`config.mk`:
```
export PLATFORM = ihp-sg13g2
export DESIGN_NAME = menu_cursor_flat
export DESIGN_NICKNAME = d
export VERILOG_FILES = /design/src/rtl/menu_pkg.sv /design/src/rtl/vga_pkg.sv /design/src/rtl/vga_if.sv /design/src/rtl/key_edge.sv /design/src/rtl/menu_cursor.sv /design/src/flat_wrapper.sv
export SDC_FILE = /design/constraint.sdc
export NUM_CORES = 1
export LEC_CHECK = 0
export ABC_AREA = 1
export BUFFER_PORTS_ARGS = -buffer_cell sg13g2_buf_1
export CAP_MARGIN = 20
export CORE_MARGIN = 17
export CORE_UTILIZATION = 40
export CTS_BUF_LIST = sg13g2_buf_2 sg13g2_buf_4 sg13g2_buf_8
export DETAILED_ROUTE_END_ITERATION = 12
export PLACE_DENSITY = 0.65
export SKIP_CTS_REPAIR_TIMING = 1
export SYNTH_ARGS = -nofsm -noshare
export SYNTH_HDL_FRONTEND = slang
export SYNTH_SLANG_ARGS = --single-unit
```
`constraint.sdc`:
```
create_clock -name clk -period 1.6 [get_ports clk]
set_input_delay 0.08 -clock clk [delete_from_list [all_inputs] [get_ports clk]]
set_output_delay 0.08 -clock clk [all_outputs]
set_load 0.01 [all_outputs]
```
`src/rtl/menu_pkg.sv`:
```
// Navigation FSM states, key bit positions and the wrapping selection step.
package menu_pkg;

  typedef enum logic [1:0] {
    S_IDLE         = 2'd0,
    S_CONFIRM      = 2'd1,
    S_WAIT_RELEASE = 2'd2
  } nav_state_t;

  // Bit positions of the keys inside the shared edge detector vector.
  localparam int KEY_UP    = 0;
  localparam int KEY_DOWN  = 1;
  localparam int KEY_ENTER = 2;
  localparam int N_KEYS    = 3;

  // Move the selection one step, wrapping between 0 and last.
  function automatic logic [1:0] sel_step(input logic [1:0] sel,
                                          input logic       inc,
                                          input logic [1:0] last);
    if (inc) return (sel == last) ? 2'd0 : sel + 2'd1;
    else     return (sel == 2'd0) ? last : sel - 2'd1;
  endfunction

endpackage

```
`src/rtl/vga_pkg.sv`:
```
// Screen timing constants and the default geometry of the menu cursor box.
package vga_pkg;

  localparam int HOR_PIXELS = 1024;
  localparam int VER_PIXELS = 768;

  // Default menu item box geometry. The item column is centred horizontally.
  localparam int             MENU_ITEM_X     = 412;
  localparam int             MENU_ITEM_Y0    = 300;
  localparam int             MENU_ITEM_W     = 200;
  localparam int             MENU_ITEM_H     = 48;
  localparam int             MENU_ITEM_PITCH = 80;
  localparam int             MENU_BORDER     = 3;
  localparam logic [11:0]    MENU_CUR_RGB    = 12'hF_F_0;

endpackage

```
`src/rtl/vga_if.sv`:
```
// VGA pixel stream bundle: timing counters, sync, blanking and colour.
interface vga_if;
  logic [10:0] hcount;
  logic [10:0] vcount;
  logic        hsync;
  logic        vsync;
  logic        hblnk;
  logic        vblnk;
  logic [11:0] rgb;

  modport in  (input  hcount, vcount, hsync, vsync, hblnk, vblnk, rgb);
  modport out (output hcount, vcount, hsync, vsync, hblnk, vblnk, rgb);
endinterface

```
`src/rtl/key_edge.sv`:
```
// Rising-edge detector for a vector of key levels. The first sample after
// reset primes the history with the live level, so a key held through reset
// never looks like a fresh press.
module key_edge #(
  parameter int WIDTH = 3
) (
  input  logic             clk,
  input  logic             rst_n,
  input  logic [WIDTH-1:0] i_level,
  output logic [WIDTH-1:0] o_rise
);

  logic [WIDTH-1:0] r_level;
  logic [WIDTH-1:0] r_prev;
  logic             r_armed;

  // Register the level and its previous sample; prime history on first cycle.
  always_ff @(posedge clk or negedge rst_n) begin
    if (!rst_n) begin
      r_level <= '0;
      r_prev  <= '0;
      r_armed <= 1'b0;
    end else begin
      r_level <= i_level;
      r_prev  <= r_armed ? r_level : i_level;
      r_armed <= 1'b1;
    end
  end

  assign o_rise = r_level & ~r_prev;

endmodule

```
`src/rtl/menu_cursor.sv`:
```
// Menu cursor: keyboard navigation FSM plus a rectangular frame overlaid on
// the selected item of a rendered VGA stream.
//
// Handshake: sel_valid is a one-cycle strobe with no back-pressure; menu_sel
// is stable and meaningful in every cycle where sel_valid is high.
module menu_cursor
  import vga_pkg::*;
  import menu_pkg::*;
#(
  parameter int          ITEMS      = 3,
  parameter int          ITEM_X     = MENU_ITEM_X,
  parameter int          ITEM_Y0    = MENU_ITEM_Y0,
  parameter int          ITEM_W     = MENU_ITEM_W,
  parameter int          ITEM_H     = MENU_ITEM_H,
  parameter int          ITEM_PITCH = MENU_ITEM_PITCH,
  parameter int          BORDER     = MENU_BORDER,
  parameter logic [11:0] CUR_RGB    = MENU_CUR_RGB
) (
  input  logic       clk,
  input  logic       rst_n,
  input  logic       key_up,
  input  logic       key_down,
  input  logic       key_enter,
  vga_if.in          in,
  vga_if.out         out,
  output logic [1:0] menu_sel,
  output logic       sel_valid,
  output nav_state_t o_dbg_state
);

  localparam logic [1:0]  LAST_SEL = 2'(ITEMS - 1);
  localparam logic [10:0] X_LO     = 11'(ITEM_X);
  localparam logic [10:0] X_HI     = 11'(ITEM_X + ITEM_W - 1);
  localparam logic [10:0] XI_LO    = 11'(ITEM_X + BORDER);
  localparam logic [10:0] XI_HI    = 11'(ITEM_X + ITEM_W - 1 - BORDER);

  nav_state_t        r_state;
  nav_state_t        w_state_nxt;
  logic [1:0]        r_menu_sel;
  logic [1:0]        w_sel_nxt;
  logic [1:0]        r_disp_sel;
  logic              r_vblnk_d;
  logic [N_KEYS-1:0] w_rise;

  logic [10:0] w_y0;
  logic [10:0] w_y_hi;
  logic [10:0] w_yi_lo;
  logic [10:0] w_yi_hi;
  logic        w_in_box;
  logic        w_in_interior;
  logic        w_cursor_on;

  key_edge #(.WIDTH(N_KEYS)) u_key_edge (
    .clk     (clk),
    .rst_n   (rst_n),
    .i_level ({key_enter, key_down, key_up}),
    .o_rise  (w_rise)
  );

  // State and selection registers.
  always_ff @(posedge clk or negedge rst_n) begin
    if (!rst_n) begin
      r_state    <= S_IDLE;
      r_menu_sel <= 2'd0;
    end else begin
      r_state    <= w_state_nxt;
      r_menu_sel <= w_sel_nxt;
    end
  end

  // Next state and selection; enter wins over a same-cycle up/down edge.
  always_comb begin
    w_state_nxt = r_state;
    w_sel_nxt   = r_menu_sel;
    case (r_state)
      S_IDLE: begin
        if (w_rise[KEY_ENTER]) begin
          w_state_nxt = S_CONFIRM;
        end else if (w_rise[KEY_UP] ^ w_rise[KEY_DOWN]) begin
          w_sel_nxt = sel_step(r_menu_sel, w_rise[KEY_DOWN], LAST_SEL);
        end
      end
      S_CONFIRM: begin
        w_state_nxt = S_WAIT_RELEASE;
      end
      S_WAIT_RELEASE: begin
        if (!(key_up || key_down || key_enter)) w_state_nxt = S_IDLE;
      end
      default: begin
        w_state_nxt = S_IDLE;
      end
    endcase
  end

  // Decoded from the state register so reset removes the strobe at once.
  assign sel_valid   = (r_state == S_CONFIRM);
  assign menu_sel    = r_menu_sel;
  assign o_dbg_state = r_state;

  // Displayed index only moves at the start of vertical blanking.
  always_ff @(posedge clk or negedge rst_n) begin
    if (!rst_n) begin
      r_vblnk_d  <= 1'b0;
      r_disp_sel <= 2'd0;
    end else begin
      r_vblnk_d <= in.vblnk;
      if (in.vblnk && !r_vblnk_d) r_disp_sel <= r_menu_sel;
    end
  end

  // Box limits for the displayed item, all in 11-bit unsigned arithmetic.
  always_comb begin
    w_y0          = 11'(ITEM_Y0) + 11'(r_disp_sel) * 11'(ITEM_PITCH);
    w_y_hi        = w_y0 + 11'(ITEM_H - 1);
    w_yi_lo       = w_y0 + 11'(BORDER);
    w_yi_hi       = w_y0 + 11'(ITEM_H - 1 - BORDER);
    w_in_box      = (in.hcount >= X_LO) && (in.hcount <= X_HI) &&
                    (in.vcount >= w_y0) && (in.vcount <= w_y_hi);
    w_in_interior = (in.hcount >= XI_LO) && (in.hcount <= XI_HI) &&
                    (in.vcount >= w_yi_lo) && (in.vcount <= w_yi_hi);
    w_cursor_on   = w_in_box && !w_in_interior && !in.hblnk && !in.vblnk;
  end

  // One-cycle registered pass-through with the frame colour overlaid.
  always_ff @(posedge clk or negedge rst_n) begin
    if (!rst_n) begin
      out.hcount <= '0;
      out.vcount <= '0;
      out.hsync  <= 1'b0;
      out.vsync  <= 1'b0;
      out.hblnk  <= 1'b0;
      out.vblnk  <= 1'b0;
      out.rgb    <= '0;
    end else begin
      out.hcount <= in.hcount;
      out.vcount <= in.vcount;
      out.hsync  <= in.hsync;
      out.vsync  <= in.vsync;
      out.hblnk  <= in.hblnk;
      out.vblnk  <= in.vblnk;
      out.rgb    <= w_cursor_on ? CUR_RGB : in.rgb;
    end
  end

endmodule

```
`src/flat_wrapper.sv`:
```
// flat-port wrapper written by rule: the top's interface ports become plain ports
module menu_cursor_flat import vga_pkg::*; import menu_pkg::*;
#(
  parameter int          ITEMS      = 3,
  parameter int          ITEM_X     = MENU_ITEM_X,
  parameter int          ITEM_Y0    = MENU_ITEM_Y0,
  parameter int          ITEM_W     = MENU_ITEM_W,
  parameter int          ITEM_H     = MENU_ITEM_H,
  parameter int          ITEM_PITCH = MENU_ITEM_PITCH,
  parameter int          BORDER     = MENU_BORDER,
  parameter logic [11:0] CUR_RGB    = MENU_CUR_RGB
)
  (clk, rst_n, key_up, key_down, key_enter, menu_sel, sel_valid, o_dbg_state, in_hcount, in_vcount, in_hsync, in_vsync, in_hblnk, in_vblnk, in_rgb, out_hcount, out_vcount, out_hsync, out_vsync, out_hblnk, out_vblnk, out_rgb);
  vga_if in_i ();
  vga_if out_i ();
  input  logic clk;
  input  logic rst_n;
  input  logic key_up;
  input  logic key_down;
  input  logic key_enter;
  output logic [1:0] menu_sel;
  output logic sel_valid;
  output nav_state_t o_dbg_state;
  input wire logic [$bits(in_i.hcount)-1:0] in_hcount;
  input wire logic [$bits(in_i.vcount)-1:0] in_vcount;
  input wire logic [$bits(in_i.hsync)-1:0] in_hsync;
  input wire logic [$bits(in_i.vsync)-1:0] in_vsync;
  input wire logic [$bits(in_i.hblnk)-1:0] in_hblnk;
  input wire logic [$bits(in_i.vblnk)-1:0] in_vblnk;
  input wire logic [$bits(in_i.rgb)-1:0] in_rgb;
  output wire logic [$bits(out_i.hcount)-1:0] out_hcount;
  output wire logic [$bits(out_i.vcount)-1:0] out_vcount;
  output wire logic [$bits(out_i.hsync)-1:0] out_hsync;
  output wire logic [$bits(out_i.vsync)-1:0] out_vsync;
  output wire logic [$bits(out_i.hblnk)-1:0] out_hblnk;
  output wire logic [$bits(out_i.vblnk)-1:0] out_vblnk;
  output wire logic [$bits(out_i.rgb)-1:0] out_rgb;
  assign in_i.hcount = in_hcount;
  assign in_i.vcount = in_vcount;
  assign in_i.hsync = in_hsync;
  assign in_i.vsync = in_vsync;
  assign in_i.hblnk = in_hblnk;
  assign in_i.vblnk = in_vblnk;
  assign in_i.rgb = in_rgb;
  assign out_hcount = out_i.hcount;
  assign out_vcount = out_i.vcount;
  assign out_hsync = out_i.hsync;
  assign out_vsync = out_i.vsync;
  assign out_hblnk = out_i.hblnk;
  assign out_vblnk = out_i.vblnk;
  assign out_rgb = out_i.rgb;
  menu_cursor #(.ITEMS(ITEMS), .ITEM_X(ITEM_X), .ITEM_Y0(ITEM_Y0), .ITEM_W(ITEM_W), .ITEM_H(ITEM_H), .ITEM_PITCH(ITEM_PITCH), .BORDER(BORDER), .CUR_RGB(CUR_RGB)) u_core (.clk(clk), .rst_n(rst_n), .key_up(key_up), .key_down(key_down), .key_enter(key_enter), .in(in_i), .out(out_i), .menu_sel(menu_sel), .sel_valid(sel_valid), .o_dbg_state(o_dbg_state));
endmodule
```
==> results of run 1 <==
[power groups by stage]
stage	sequential [mW]	combinational, mW	clock, mW
final	1.88	0.476	0.481
after global routing	1.89	0.535	0.555
after CTS	1.88	0.423	0.502
after detailed placement	1.89	0.422	0
after global placement	1.89	0.418	0
after floorplan	1.90	0.273	0
[path summary, 6_finish.rpt]
| path | from | endpoint | slack (ns) | depth (start not counted) |
|---|---|---|---|---|
| max | u_core.r_disp_sel[0] | u_core.out.rgb[10] | 0.21 | 12 |
| min in group asynchronous | rst_n | u_core.out.rgb[2] | 0.20 | 1 |
| max reg2reg | u_core.r_disp_sel[0] | u_core.out.rgb[10] | 0.21 | 12 |
| max in group asynchronous | rst_n | u_core.out.vsync | 0.96 | 3 |
| min | in_rgb[10] | u_core.out.rgb[10] | 0.02 | 2 |
| min reg2reg | u_core.u_key_edge.r_prev[2] | u_core.o_dbg_state[0] | 0.26 | 1 |
[cell families (layout without fill, tap and decap cells)]
family                 Yosys count  after routing
flip-flops                      51             51
other                            1              1
XOR/XNOR                         3              3
multiplexers                     1              1
AND/OR/NAND/NOR                101            101
AO/OA/AOI/OAI                   23             23
buffers and inverters           32            178
[flip-flops by register name, summed over array words and instances (netlist names)]
name	count
u_core.out.rgb	12
u_core.u_key_edge.r_level	3
u_core.out.vcount	11
u_core.out.hsync	1
u_core.menu_sel	2
u_core.r_vblnk_d	1
u_core.o_dbg_state	2
u_core.out.hcount	11
u_core.u_key_edge.r_prev	3
u_core.out.hblnk	1
u_core.r_disp_sel	2
u_core.out.vsync	1
u_core.u_key_edge.r_armed	1
[routing by layer]
layer	routed length [microns]	up-vias
Metal5	0	-
Metal4	62	0
Metal2	4317	725
Metal1	-	1000
Metal3	3352	18
[stage by stage]
step                hold WS (ns)  utilization (%)
floorplan                 0.1122                -
global placement          0.1642            48.99
detailed placement        0.1640            48.99
CTS                     -0.08875            50.70
global route            0.002620            57.62
finish                   0.01916            57.62
[placed cells by master (no fill, tap or decap), types with 3 or more instances in the layout]
cell	netlist	routed
nor2b_1	4	4
nand2_1	34	34
xnor2_1	3	3
buf_4	0	9
nor3_1	7	7
nand3_1	13	13
inv_1	30	35
buf_1	0	92
nand2_2	6	6
dlygate4sd3_1	0	39
o21ai_1	8	8
nand2b_1	14	14
nand3b_1	3	3
a21oi_1	12	12
dfrbpq_1	51	51
nor2_1	15	15
[area by class of cell]
cell class	instances	area share (%)
flip-flops and latches	51	47.09
repair buffers	133	24.93
multi-input cells	128	21.65
inverters	31	3.215
clock buffers	9	2.462
clock inverters	5	0.5130
tie cells	1	0.1368
[worst reg2reg max path, stage delays in order (launching register included)]
cell and delay, ns:
dfrbpq_1 0.27, buf_1 0.13, inv_2 0.05, nand2_2 0.04, nand2_2 0.08, nor2_2 0.07
nor2b_1 0.05, inv_1 0.03, nand3_1 0.08, nand2_1 0.05, nand3_1 0.19, nand2_2 0.16
nand2b_1 0.08
==> run metrics, run 1 <==
Most Crowded Layer GR Metal2; max capacitance violation total 0; register area 0.002498 sq mm; area of the core region 0.009208 sq mm; post-synthesis compound-gate area fraction 5.799%; share of total power in the clock network 17.0%; starting density of the core 41.79%; Critical Path Sink Type flip-flop; number of antenna violations at the first check in global routing 0; height of the die 132.1 microns; switching part of the total 20.35%; Yosys top cell area share 64.92%; Cell variety after synth 24; Post-Place Setup Slack 0.2426 ns; # fillers 499; sequence of cells on the critical path buf_1, inv_2, nand2_2, nand2_2, nor2_2, nor2b_1, inv_1, nand3_1, nand2_1, nand3_1, nand2_2, nand2b_1; Mapped Nets 255; Internal Power 2.256 mW; cell family with most CP delay simple AND/OR/NAND/NOR gates; buffers from clock root to sink, at most 2; hold crit path type input port to flip-flop; mapped cell area 0.003848 sq mm; combinational family with the most area after synthesis simple AND/OR/NAND/NOR gates; final count of pins violating max slew 0; detailed-route via count 1,743; proportion of synthesized chip area in sequential cells 64.92%; clock tree root buffer cell buf_4; Placed Cells 305; Routability Congestion 0.4826; synthesized instance count 212; Avg Synthesized Cell Area 18.15 sq um; most frequent cell on the critical path nand2_2; TritonCTS Buffers 9; Post-synth top cells dfrbpq_1, nand2_1, inv_1, nor2_1, nand2b_1; clock tree skew after final layout 0.003082 ns; most used standard cell by instance count after synthesis dfrbpq_1; most instantiated flip-flop cell in the synthesis netlist dfrbpq_1; simple-gate share of the synthesized area 22.44%; share of cell area taken by muxes after synthesis 0.4715%; Max Freq 0.7208 GHz; Leak Pwr 276.9 nW; fraction of power consumed by sequential logic 66.2%; average wire length per cell after detail routing 21.59 microns; Ports 86; non-filler instance count after layout 358; max-fanout violation count 0; CTS tree built; highest-delay cell along the critical path dfrbpq_1; part of the power in combinational logic 16.8%; Die ar. 0.01745 sq mm; grt ovf 0; headroom to the max-slew limit 91.20%; die width 132.1 microns; buffers and inverters on the worst path 3; number of setup violations in the final report 0; count of inserted antenna diode cells 0; Skew-Pair Late Insertion Delay 0.23 ns; relative area change from synthesis to final layout 37.86%; Seq cells post-synth 51; final worst-path cycle share 86.71%; tap cell count 0; crit path setup slack, layout 0.2127 ns; CTS clock-pin slew for the worst setup and hold paths 0.05 ns; Final Critical Period 1.387 ns; crit start category flip-flop; cell type contributing the most total cell area after synthesis dfrbpq_1; result of the run finished, final reports clean; number of global-route vias before repair 1,661; grt Metal3 use 9.419%; number of hold violations in the final report 0; multi-input logic area 0.001149 sq mm; final sum of negative setup slack 0 ns; crit-path max cell delay 0.27 ns; detailed router's first-iteration violation count 62; net switching component of the power 0.5767 mW; largest net degree at the start of global routing 9; GR Util Metal2 14.34%; synthesis warning total 1; maximum resistive drop on vdd 0.005349 V; data arrival time at the worst-slack endpoint 1.50 ns; HPWL after detailed placement 5.833 mm; largest cells by area after synthesis dfrbpq_1, nand2_1, inv_1, nand2b_1, nand3_1; remaining design rule violation count 0; slew at the pin with the worst max-slew slack 0.2207 ns; unrepaired setup endpoints after global routing no; overall power after layout 2.833 mW; pwr dens 534.1 mW/mm^2; Metal4 demand-to-capacity share in global routing 0%; count of port buffers added during placement 85; # rows 25; critical path class flip-flop to flip-flop; global router's overall resource usage 5.792%; Finished Cell Area 0.005305 sq mm; xor-xnor portion of the synthesized cell area 1.132%; data required time at the worst endpoint 1.71 ns; worst-path maximum fanout 8; average vias per placed instance 4.869; Antenna Nets Post-Route 0; Initial DRT Pass Iterations 4; wire length of the first global-routing pass 10.99 mm; CTS sink cnt 51; nets@finish 398; proportion of layout cells with a drive suffix above 1 6.425%; htree depth 3; routed wire length 7.731 mm; post-place instance area 0.004511 sq mm
(Power assumes the default switching activity.)
==> inputs of run 2 (changes only) <==
Settings changed: ABC_AREA 1 to unset, PLACE_DENSITY 0.65 to 0.66.
==> run 2 against run 1 <==
- sequential power is essentially flat
- combinational power down 7.6%
- non-clock buffer count grew 7
- largest power group unchanged
==> run metrics, run 2 <==
remaining design rule violation count 0; most common cell after layout, fill and taps aside buf_1; critical path class input port to flip-flop; Ports 86; number of setup violations in the final report 0; nets@finish 362; commonest cells after routing, fill and taps aside buf_1, dfrbpq_1, dlygate4sd3_1; wire length the detailed router placed on Metal2 4.667 mm; slew at the pin with the worst max-slew slack 0.2232 ns; die width 130.3 microns; grt ovf 0; most instantiated flip-flop cell in the synthesis netlist dfrbpq_1; Leak Pwr 256.8 nW; HPWL after detailed placement 5.829 mm; Worst Reg-to-Reg Cells 9; proportion of layout cells with a drive suffix above 1 4.348%; largest net degree at the start of global routing 9; Max Freq 0.6763 GHz; post-place instance area 0.004391 sq mm; crit start category input port; detailed router's first-iteration violation count 55; number of global-route vias before repair 1,610; result of the run finished, final reports clean; tap cell count 0; routed wire length 7.756 mm; WL Metal3 2.913 mm; Cell variety after synth 28; final sum of negative setup slack 0 ns; count of inserted antenna diode cells 0; Seq cells post-synth 51; Mapped Nets 215; number of antenna violations at the first check in global routing 0; htree depth 3; largest cells by area after synthesis dfrbpq_1, o21ai_1, nor2b_1, mux2_1, nor3_1; synthesis warning total 1; Critical Path Sink Type flip-flop; unrepaired setup endpoints after global routing no; mapped cell area 0.003712 sq mm; TritonCTS Buffers 9; clock tree root buffer cell buf_4; area of the core region 0.008709 sq mm; cell count of the worst hold path 1; max capacitance violation total 0; share of total power in the clock network 17.0%; average vias per placed instance 5.276; max reg flops 12; part of the power in combinational logic 15.7%; # rows 24; data arrival time at the worst-slack endpoint 1.59 ns; max-fanout violation count 0; global router's overall resource usage 5.893%; wire length of the first global-routing pass 10.86 mm; buffers from clock root to sink, at most 2; headroom to the max-slew limit 91.10%; Placed Cells 269; hold crit path type input port to flip-flop; fraction of power consumed by sequential logic 67.4%; maximum resistive drop on vdd 0.004413 V; pwr dens 544.1 mW/mm^2; Yosys top cell area share 67.30%; non-filler instance count after layout 322; switching part of the total 19.38%; crit path setup slack, layout 0.1213 ns; CTS sink cnt 51; height of the die 130.3 microns; cell type contributing the most total cell area after synthesis dfrbpq_1; net switching component of the power 0.5440 mW; proportion of synthesized chip area in sequential cells 67.30%; Initial DRT Pass Iterations 4; Metal4 Routed Length 175 microns; Internal Power 2.263 mW; Die ar. 0.01699 sq mm; register containing the most flip-flops in the final layout u_core.out.rgb; starting density of the core 42.62%; synthesized instance count 172; detailed-route via count 1,699; CTS tree built; number of hold violations in the final report 0; count of port buffers added during placement 85; clock tree skew after final layout 0.007015 ns; most used standard cell by instance count after synthesis dfrbpq_1; Skew-Pair Late Insertion Delay 0.23 ns; relative area change from synthesis to final layout 39.00%; final worst-path cycle share 92.42%; worst-path maximum fanout 8; CTS clock-pin slew for the worst setup and hold paths 0.05 ns; average wire length per cell after detail routing 24.09 microns; Antenna Nets Post-Route 0; Final Critical Period 1.479 ns; registers with the most flip-flops u_core.out.rgb x12, u_core.out.hcount x11, u_core.out.vcount x11; Finished Cell Area 0.005160 sq mm; Post-Place Setup Slack 0.01849 ns; data required time at the worst endpoint 1.71 ns; Post-synth top cells dfrbpq_1, o21ai_1, nor2b_1; Avg Synthesized Cell Area 21.58 sq um; Routability Congestion 0.5345; final count of pins violating max slew 0
-- run 2: cell count changes after synthesis, moves of 4 or more --
cell,before,now
nand3_1,13,2
nand2_2,6,0
or2_1,0,10
o21ai_1,8,15
a221oi_1,1,5
inv_1,30,6
nand2_1,34,10
nand2b_1,14,1
nor2b_1,4,14
a22oi_1,0,4
mux2_1,1,5
a21oi_1,12,6
nor2_1,15,7
-- run 2: power by group through the flow --
stage	clock [mW]	sequential, mW	combinational [mW]
6_report	0.477	1.89	0.440
5_1_grt	0.548	1.90	0.490
4_1_cts	0.500	1.89	0.387
3_5_place_dp	0	1.91	0.385
3_3_place_gp	0	1.91	0.382
2_1_floorplan	0	1.92	0.241
-- run 2: per-stage QoR --
stage | hold slack [ns] | utilization, % | power [mW]
2_1_floorplan | 0.1122 | - | 2.157
4_1_cts | -0.08402 | 52.23 | 2.780
3_5_place_dp | 0.1653 | 50.42 | 2.298
6_report | 0.02588 | 59.25 | 2.807
5_1_grt | 0.005715 | 59.25 | 2.940
3_3_place_gp | 0.1668 | 50.42 | 2.291
-- run 2: worst max-delay path, stage by stage --
cell and delay (ns):
dlygate4sd3_1 0.34, buf_1 0.14, nor2b_1 0.13, a22oi_1 0.07, mux2_1 0.16, nor3_2 0.09
a221oi_1 0.09, a221oi_1 0.15, buf_2 0.12, buf_2 0.11, or2_1 0.09
-- run 2: cells by family (layout without fill, tap and decap cells) --
logic type      Yosys count  in the layout  share of synthesized area [%]
simple gates             69             69                          17.21
flops                    51             51                          67.30
compound gates           33             33                          9.283
buf+inv                  10            160                          2.395
mux                       5              5                          2.444
xor+xnor                  3              3                          1.173
other cells               1              1                         0.1955
-- run 2: final timing paths --
check,from,end,slack (ns)
worst max-delay path,in_vcount[9],u_core.out.rgb[9],0.12
worst min-delay path,in_vcount[4],u_core.out.vcount[4],0.03
worst max register to register,u_core.r_disp_sel[1],u_core.out.rgb[9],0.15
worst min register to register,u_core.u_key_edge.r_level[1],u_core.u_key_edge.r_prev[1],0.31
max in group asynchronous,rst_n,u_core.out.rgb[2],1.01
min in group asynchronous,rst_n,u_core.r_disp_sel[1],0.06
-- run 2: final cells by class --
class | count | area, sq um
Timing Repair Buffer | 140 | 1346
Inverter | 6 | 32.66
Multi-Input combinational cell | 110 | 1118
Tie cell | 1 | 7.258
Fill cell | 444 | 3549
Clock inverter | 5 | 27.22
Clock buffer | 9 | 130.6
Sequential cell | 51 | 2498
-- run 2: layer usage --
layer	vias up	GRT usage (%)	share of wire, %
Metal5	-	0	0
Metal4	0	0.1925	2.3
Metal3	28	8.531	38
Metal2	735	15.84	60
Metal1	936	-	-
